[config.mk]
export PLATFORM = ihp-sg13g2
export DESIGN_NAME = uart_tx
export DESIGN_NICKNAME = d
export VERILOG_FILES = /design/src/rtl/uart_pkg.sv /design/src/rtl/uart_tx_fifo.sv /design/src/rtl/uart_tx.sv
export SDC_FILE = /design/constraint.sdc
export NUM_CORES = 1
export LEC_CHECK = 0
export BUFFER_PORTS_ARGS = -buffer_cell sg13g2_buf_4
export CAP_MARGIN = 30
export CORE_ASPECT_RATIO = 1.2
export CORE_MARGIN = 22
export CORE_UTILIZATION = 56
export DETAILED_ROUTE_END_ITERATION = 12
export PLACE_DENSITY = 0.82
export SLEW_MARGIN = 20
export SYNTH_ARGS = -nofsm -noshare
export SYNTH_HDL_FRONTEND = slang
export SYNTH_SLANG_ARGS = --single-unit
[constraint.sdc]
create_clock -name clk -period 1.95 [get_ports clk]
set_clock_uncertainty 0.05 [all_clocks]
set_input_delay 0.195 -clock clk [delete_from_list [all_inputs] [get_ports clk]]
set_output_delay 0.195 -clock clk [all_outputs]
set_load 0.005 [all_outputs]
[src/rtl/uart_pkg.sv]
`default_nettype none
// ============================================================================
//  Module      : uart_pkg
//  Description : Shared definitions for the 8N1 UART transmit path: data
//                width, transmitter FSM state encoding and the baud divisor
//                helper used at elaboration time.
//  Revision    : 1.0 - initial release
// ============================================================================
package uart_pkg;

  localparam int UART_DATA_BITS = 8;

  typedef enum logic [1:0] {
    IDLE  = 2'd0,
    START = 2'd1,
    DATA  = 2'd2,
    STOP  = 2'd3
  } uart_tx_state_t;

  // Whole system clocks per bit period (truncating division).
  function automatic int clks_per_bit(input int clk_hz, input int baud);
    return clk_hz / baud;
  endfunction

endpackage
`default_nettype wire

[src/rtl/uart_tx_fifo.sv]
`default_nettype none
// ============================================================================
//  Module      : uart_tx_fifo
//  Description : Small synchronous FIFO buffering bytes ahead of the UART
//                serialiser. Read data is presented combinationally from the
//                head entry; a pop simply advances the read pointer.
//  Ports       : clk, reset    - clock, asynchronous active-high reset
//                push/push_data - write strobe and data (ignored when full)
//                pop/pop_data   - read strobe (ignored when empty), head data
//                count          - entries held, 0..DEPTH
//                full/empty     - status flags derived from count
//  Revision    : 1.0 - initial release
// ============================================================================
module uart_tx_fifo #(
  parameter int DEPTH = 4,
  parameter int WIDTH = 8
) (
  input  logic                     clk,
  input  logic                     reset,
  input  logic                     push,
  input  logic [WIDTH-1:0]         push_data,
  input  logic                     pop,
  output logic [WIDTH-1:0]         pop_data,
  output logic [$clog2(DEPTH):0]   count,
  output logic                     full,
  output logic                     empty
);

  localparam int AW = $clog2(DEPTH);

  if ((DEPTH < 2) || ((DEPTH & (DEPTH - 1)) != 0)) begin : g_bad_depth
    $error("uart_tx_fifo: DEPTH must be a power of two and at least 2");
  end

  logic [WIDTH-1:0] mem_q [DEPTH];
  logic [WIDTH-1:0] mem_d [DEPTH];
  logic [AW-1:0]    wr_ptr_q, wr_ptr_d;
  logic [AW-1:0]    rd_ptr_q, rd_ptr_d;
  logic [AW:0]      count_q,  count_d;
  logic             push_ok,  pop_ok;

  assign full     = (count_q == (AW+1)'(DEPTH));
  assign empty    = (count_q == '0);
  assign count    = count_q;
  assign pop_data = mem_q[rd_ptr_q];
  assign push_ok  = push && !full;
  assign pop_ok   = pop && !empty;

  // Pointers are exactly AW bits wide, so the +1 wraps modulo DEPTH for free.
  always_comb begin
    mem_d    = mem_q;
    wr_ptr_d = wr_ptr_q;
    rd_ptr_d = rd_ptr_q;
    count_d  = count_q;
    if (push_ok) begin
      mem_d[wr_ptr_q] = push_data;
      wr_ptr_d        = wr_ptr_q + AW'(1);
    end
    if (pop_ok) begin
      rd_ptr_d = rd_ptr_q + AW'(1);
    end
    case ({push_ok, pop_ok})
      2'b10:   count_d = count_q + (AW+1)'(1);
      2'b01:   count_d = count_q - (AW+1)'(1);
      default: count_d = count_q;
    endcase
  end

  always_ff @(posedge clk or posedge reset) begin
    if (reset) begin
      for (int i = 0; i < DEPTH; i++) begin
        mem_q[i] <= '0;
      end
      wr_ptr_q <= '0;
      rd_ptr_q <= '0;
      count_q  <= '0;
    end else begin
      mem_q    <= mem_d;
      wr_ptr_q <= wr_ptr_d;
      rd_ptr_q <= rd_ptr_d;
      count_q  <= count_d;
    end
  end

endmodule
`default_nettype wire

[src/rtl/uart_tx.sv]
`default_nettype none
// ============================================================================
//  Module      : uart_tx
//  Description : 8N1 UART transmitter. Bytes arrive over a valid/ready
//                handshake into a small FIFO and are serialised LSB-first at
//                CLK_HZ/BAUD clocks per bit. Frames are sent back-to-back
//                when the FIFO has data at the end of a stop bit.
//  Ports       : clk, reset  - clock, asynchronous active-high reset
//                in_data     - byte to send, captured when in_valid && in_ready
//                in_valid    - in_data is valid this cycle
//                in_ready    - FIFO has room
//                tx          - registered serial line, idle high
//                busy        - frame in progress or bytes still buffered
//                fifo_count  - bytes currently buffered
//  Revision    : 1.0 - initial release
// ============================================================================
module uart_tx
  import uart_pkg::*;
#(
  parameter int CLK_HZ     = 100_000_000,
  parameter int BAUD       = 115_200,
  parameter int FIFO_DEPTH = 4
) (
  input  logic                          clk,
  input  logic                          reset,
  input  logic [UART_DATA_BITS-1:0]     in_data,
  input  logic                          in_valid,
  output logic                          in_ready,
  output logic                          tx,
  output logic                          busy,
  output logic [$clog2(FIFO_DEPTH):0]   fifo_count
);

  localparam int CLKS_PER_BIT = clks_per_bit(CLK_HZ, BAUD);
  localparam int BCW          = (CLKS_PER_BIT > 1) ? $clog2(CLKS_PER_BIT) : 1;
  localparam logic [BCW-1:0] BAUD_LAST = BCW'(CLKS_PER_BIT - 1);
  localparam logic [2:0]     BIT_LAST  = 3'(UART_DATA_BITS - 1);

  if (CLKS_PER_BIT < 2) begin : g_bad_baud
    $error("uart_tx: CLK_HZ/BAUD must be at least 2");
  end

  uart_tx_state_t              state_q,    state_d;
  logic [BCW-1:0]              baud_cnt_q, baud_cnt_d;
  logic [2:0]                  bit_idx_q,  bit_idx_d;
  logic [UART_DATA_BITS-1:0]   shift_q,    shift_d;
  logic                        tx_q,       tx_d;

  logic                        baud_last;
  logic                        pop;
  logic                        push;
  logic                        fifo_full;
  logic                        fifo_empty;
  logic [UART_DATA_BITS-1:0]   fifo_data;

  assign in_ready = !fifo_full;
  assign push     = in_valid && in_ready;

  uart_tx_fifo #(
    .DEPTH (FIFO_DEPTH),
    .WIDTH (UART_DATA_BITS)
  ) u_fifo (
    .clk       (clk),
    .reset     (reset),
    .push      (push),
    .push_data (in_data),
    .pop       (pop),
    .pop_data  (fifo_data),
    .count     (fifo_count),
    .full      (fifo_full),
    .empty     (fifo_empty)
  );

  assign baud_last = (baud_cnt_q == BAUD_LAST);
  // Popping on the final stop-bit cycle lets the next START follow with no gap.
  assign pop = !fifo_empty &&
               ((state_q == IDLE) || ((state_q == STOP) && baud_last));

  assign busy = (state_q != IDLE) || (fifo_count != '0);
  assign tx   = tx_q;

  always_comb begin
    state_d    = state_q;
    baud_cnt_d = baud_cnt_q;
    bit_idx_d  = bit_idx_q;
    shift_d    = shift_q;

    case (state_q)
      IDLE: begin
        baud_cnt_d = '0;
        if (pop) begin
          state_d = START;
          shift_d = fifo_data;
        end
      end
      START: begin
        if (baud_last) begin
          state_d    = DATA;
          baud_cnt_d = '0;
          bit_idx_d  = '0;
        end else begin
          baud_cnt_d = baud_cnt_q + BCW'(1);
        end
      end
      DATA: begin
        if (baud_last) begin
          baud_cnt_d = '0;
          shift_d    = {1'b0, shift_q[UART_DATA_BITS-1:1]};
          if (bit_idx_q == BIT_LAST) begin
            state_d = STOP;
          end else begin
            bit_idx_d = bit_idx_q + 3'd1;
          end
        end else begin
          baud_cnt_d = baud_cnt_q + BCW'(1);
        end
      end
      STOP: begin
        if (baud_last) begin
          baud_cnt_d = '0;
          if (pop) begin
            state_d = START;
            shift_d = fifo_data;
          end else begin
            state_d = IDLE;
          end
        end else begin
          baud_cnt_d = baud_cnt_q + BCW'(1);
        end
      end
      default: begin
        state_d    = IDLE;
        baud_cnt_d = '0;
      end
    endcase
  end

  // The line level is registered from the current state, so tx trails the
  // state register by one cycle and stays glitch-free on the pin.
  always_comb begin
    case (state_q)
      START:   tx_d = 1'b0;
      DATA:    tx_d = shift_q[0];
      default: tx_d = 1'b1;
    endcase
  end

  always_ff @(posedge clk or posedge reset) begin
    if (reset) begin
      state_q    <= IDLE;
      baud_cnt_q <= '0;
      bit_idx_q  <= '0;
      shift_q    <= '0;
      tx_q       <= 1'b1;
    end else begin
      state_q    <= state_d;
      baud_cnt_q <= baud_cnt_d;
      bit_idx_q  <= bit_idx_d;
      shift_q    <= shift_d;
      tx_q       <= tx_d;
    end
  end

endmodule
`default_nettype wire

==> results <==
- Counting I/O delays and the setup requirement, the final critical path takes 1.585 ns.
- The later pin in the worst-skew pair is clocked with a latency of 0.33 ns.
- The pin count of the biggest net entering global routing is 17.
- The total number of yosys warnings is 1.
- The count of cell types in the netlist is 30.
- The CTS tree is built.
- Clock-pin slew was measured on the worst setup and hold paths at 0.03 ns.
- The total die area is 0.02050 sq mm.
- The number of nets in the synthesized netlist is 254.
- The library cell used most frequently in the layout, excluding fill and tap cells, is dfrbpq_1.
- The type of the worst setup path is reg -> reg.
- The buffer cell driving the clock tree root is buf_4.
- Counting the buffers created by CTS gives 17.
- After detailed routing, the average wire length per cell comes to 26.18 um.
- The cell with the largest stage delay on the worst path is nand4_1.
- At the pin with the least slew margin, the transition time is 0.7184 ns.
- In this run the count of I/O pins placed on the die edge is 17.
- The number of failing hold endpoints at the final stage came to 0.
- Detailed placement ended at an HPWL of 5.335 mm.
- The flow ran to the end, but the final reports show violations.
- The achievable frequency is 630.9 MHz.
- The total number of placement rows is 28.
- The total track usage is 0.05477.
- The top cell types in the final layout, fill and taps aside, are dfrbpq_1, mux2_1, nor2_1.
- The primary flip-flop cell chosen by synthesis mapping is dfrbpq_1.
- The cell count after synthesis came out at 243.
- Routability-driven placement finished with a final weighted congestion of 0.4811.
- For this design, the sink count on the clock tree is 63.
- The vertical extent of the die is 152.5 um.
- The tool flagged a number of max-cap violations equal to 0.
- The clock tree buffer depth is 2.
- The count of TritonRoute iterations in the first routing pass is 4.
- The total wirelength of the detailed-routed design is 7.566 mm.
- Port buffering added 16 buffers.
- The x dimension of the die is 134.4 um.
- The worst-case headroom to the max-slew limit is 0.7135.
- In this run the standard cell core region covers 0.009551 sq mm.
- For this run, design rule violations remaining after detail routing come to 0.
- Of all nets on the critical path, the largest fanout is 8.
- The highest cell delay on the worst timing path is 0.62 ns.
- The number of antenna-violating nets in the routed design is 0.
- The signal on the critical path passes through or2_2 > or2_1 > nand4_1 > mux2_1.
- Hold timing on the final database bottoms out at a slack of 0.02498 ns.
- The count of final max-slew check failures is 0.
- The initial antenna violation count is 0.
- The post-CTS setup buffer count is 0.
- After routing, the total negative slack on setup checks comes to 0 ns.
- The number of global-route vias before repair is 1998.
- In the finished design, the share of the clock period the worst path needs comes to 0.8129.
- Setup repair after global routing left no endpoint under its margin.
- The final reports fail on fanout limit.
- The number of storage elements in the synthesis netlist is 63.
- The area growth from synthesis to layout is 13.31%.
- Gates resized during post-CTS repair numbered 0.
- The total power per unit cell area is 653.9 mW/mm^2.
- The max-fanout violation count is 1.
- The leakage power total is 0.2552 uW.
- The highest ir drop seen on vdd is 0.005207 V.
- The worst hold path belongs to the class in -> reg.
- Setup violations remaining at the end of the flow were counted as 0.
- The number of nets at the end of the flow is 301.
- The global route total overflow is 0.
- Of the synthesized area, sequential elements account for 0.5618.
- The final antenna diode count is 0.
- The data required time of the critical path is 2.10 ns.
- The post-synthesis instance area is 0.005494 sq mm.
- At the worst endpoint, the arrival time is 1.74 ns.
- The first-pass GRT wire length is 12.36 mm.
- The tap cell count is 0.
- The gate family responsible for the most delay along the worst path is simple AND/OR/NAND/NOR gates.
- The type of origin of the critical path is a flip-flop.
- The starting DRC count in detailed routing is 92.
- The clock tree synthesis step divided the H-tree into 4 levels.
- The total via count after detailed routing is 1825.
- The total buffers and inverters traversed by the critical path is 0.
- The fraction of final layout cells with drive strength greater than 1 is 0.1384.
- The starting density of the core is 0.5752.
- After synthesis, the mean cell area works out to 22.61 sq um.
- STA classifies the critical path endpoint as a flip-flop.
- Using the TritonRoute via totals, the vias-per-cell ratio works out to 6.315.
## worst reg2reg max path: stages, from the launching register on
cell	delay, ns
dfrbpq_1	0.25
or2_2	0.14
or2_1	0.13
nand4_1	0.62
mux2_1	0.27
## power breakdown
group,internal [uW],switching (uW)
Combinational,469,222
Sequential,2260,160
Clock,617,337
## registers in the layout, indices dropped and copies added, names as in the netlist
register         cells
baud_cnt_q          10
bit_idx_q            3
shift_q              8
state_q              2
tx                   1
u_fifo.count         3
u_fifo.mem_q        32
u_fifo.rd_ptr_q      2
u_fifo.wr_ptr_q      2
## layout make-up
class / count / area (sq um)
repair buffers: 40 / 469.9
flip-flops and latches: 63 / 3086
clock inverters: 1 / 5.443
fillers: 432 / 3326
inverters: 7 / 38.10
clock buffers: 17 / 391.9
multi-input cells: 161 / 2234
## kinds of logic (layout without fill, tap and decap cells)
logic type | count (synthesis) | count (layout) | share of synthesized area
AO/OA/AOI/OAI | 17 | 17 | 0.03104
XOR/XNOR | 15 | 15 | 0.03963
buffers and inverters | 19 | 65 | 0.03170
flip-flops | 63 | 63 | 0.5618
multiplexers | 58 | 58 | 0.2206
AND/OR/NAND/NOR | 71 | 71 | 0.1153
## path summary, 6_finish.rpt
kind                                 start          endpoint  slack [ns]  depth (start not counted)
max in group asynchronous            reset  u_fifo.mem_q[15]        1.17                          4
setup reg to reg           u_fifo.count[0]   u_fifo.mem_q[6]        0.36                          4
min in group asynchronous            reset        shift_q[1]        0.14                          2
hold / removal                  in_data[6]  u_fifo.mem_q[22]        0.02                          2
setup / recovery           u_fifo.count[0]   u_fifo.mem_q[6]        0.36                          4
hold reg to reg                 shift_q[0]                tx        0.23                          1
## through the flow
step	power, uW	util	std cells	area [sq um]	setup WS (ns)
6_report	4070	0.6518	289	6225	0.3649
5_1_grt	4238	0.6518	289	6225	0.2673
4_1_cts	4088	0.6398	282	6111	0.3486
3_5_place_dp	3125	0.5982	264	5714	0.3846
3_3_place_gp	3100	0.5982	264	5714	0.4071
2_1_floorplan	2959	-	243	5494	0.3929
## layer usage
metal | vias up | GRT usage | routed length (um)
Metal3 | 9 | 0.08092 | 3028
Metal5 | - | 0 | 0
Metal2 | 809 | 0.1454 | 4495
Metal1 | 1007 | - | -
Metal4 | 0 | 0 | 42
## Yosys cell counts, types with 2 or more instances
library cell / instances / share of area
nand3_1: 2 / 0.0033
o21ai_1: 6 / 0.0099
dfrbpq_1: 63 / 0.56
nand2_1: 12 / 0.016
a21oi_2: 2 / 0.0053
xnor2_1: 10 / 0.026
and4_1: 2 / 0.0053
mux4_1: 8 / 0.055
nand4_1: 8 / 0.016
or2_1: 3 / 0.0050
and2_1: 4 / 0.0066
buf_1: 4 / 0.0053
a21oi_1: 8 / 0.013
buf_2: 5 / 0.0083
nor3_1: 3 / 0.0050
nor2_1: 20 / 0.026
or2_2: 2 / 0.0040
nor2b_1: 4 / 0.0066
buf_8: 2 / 0.0086
nand2b_1: 6 / 0.0099
xor2_1: 5 / 0.013
mux2_1: 50 / 0.17
inv_1: 7 / 0.0069
## what timing repair did
action | in CTS | in global routing
hold buffers | 0 | 7
setup endpoints to repair | 0 | 0
hold endpoints to repair | 0 | 14
No activity file was read; power rests on OpenSTA's default activity.
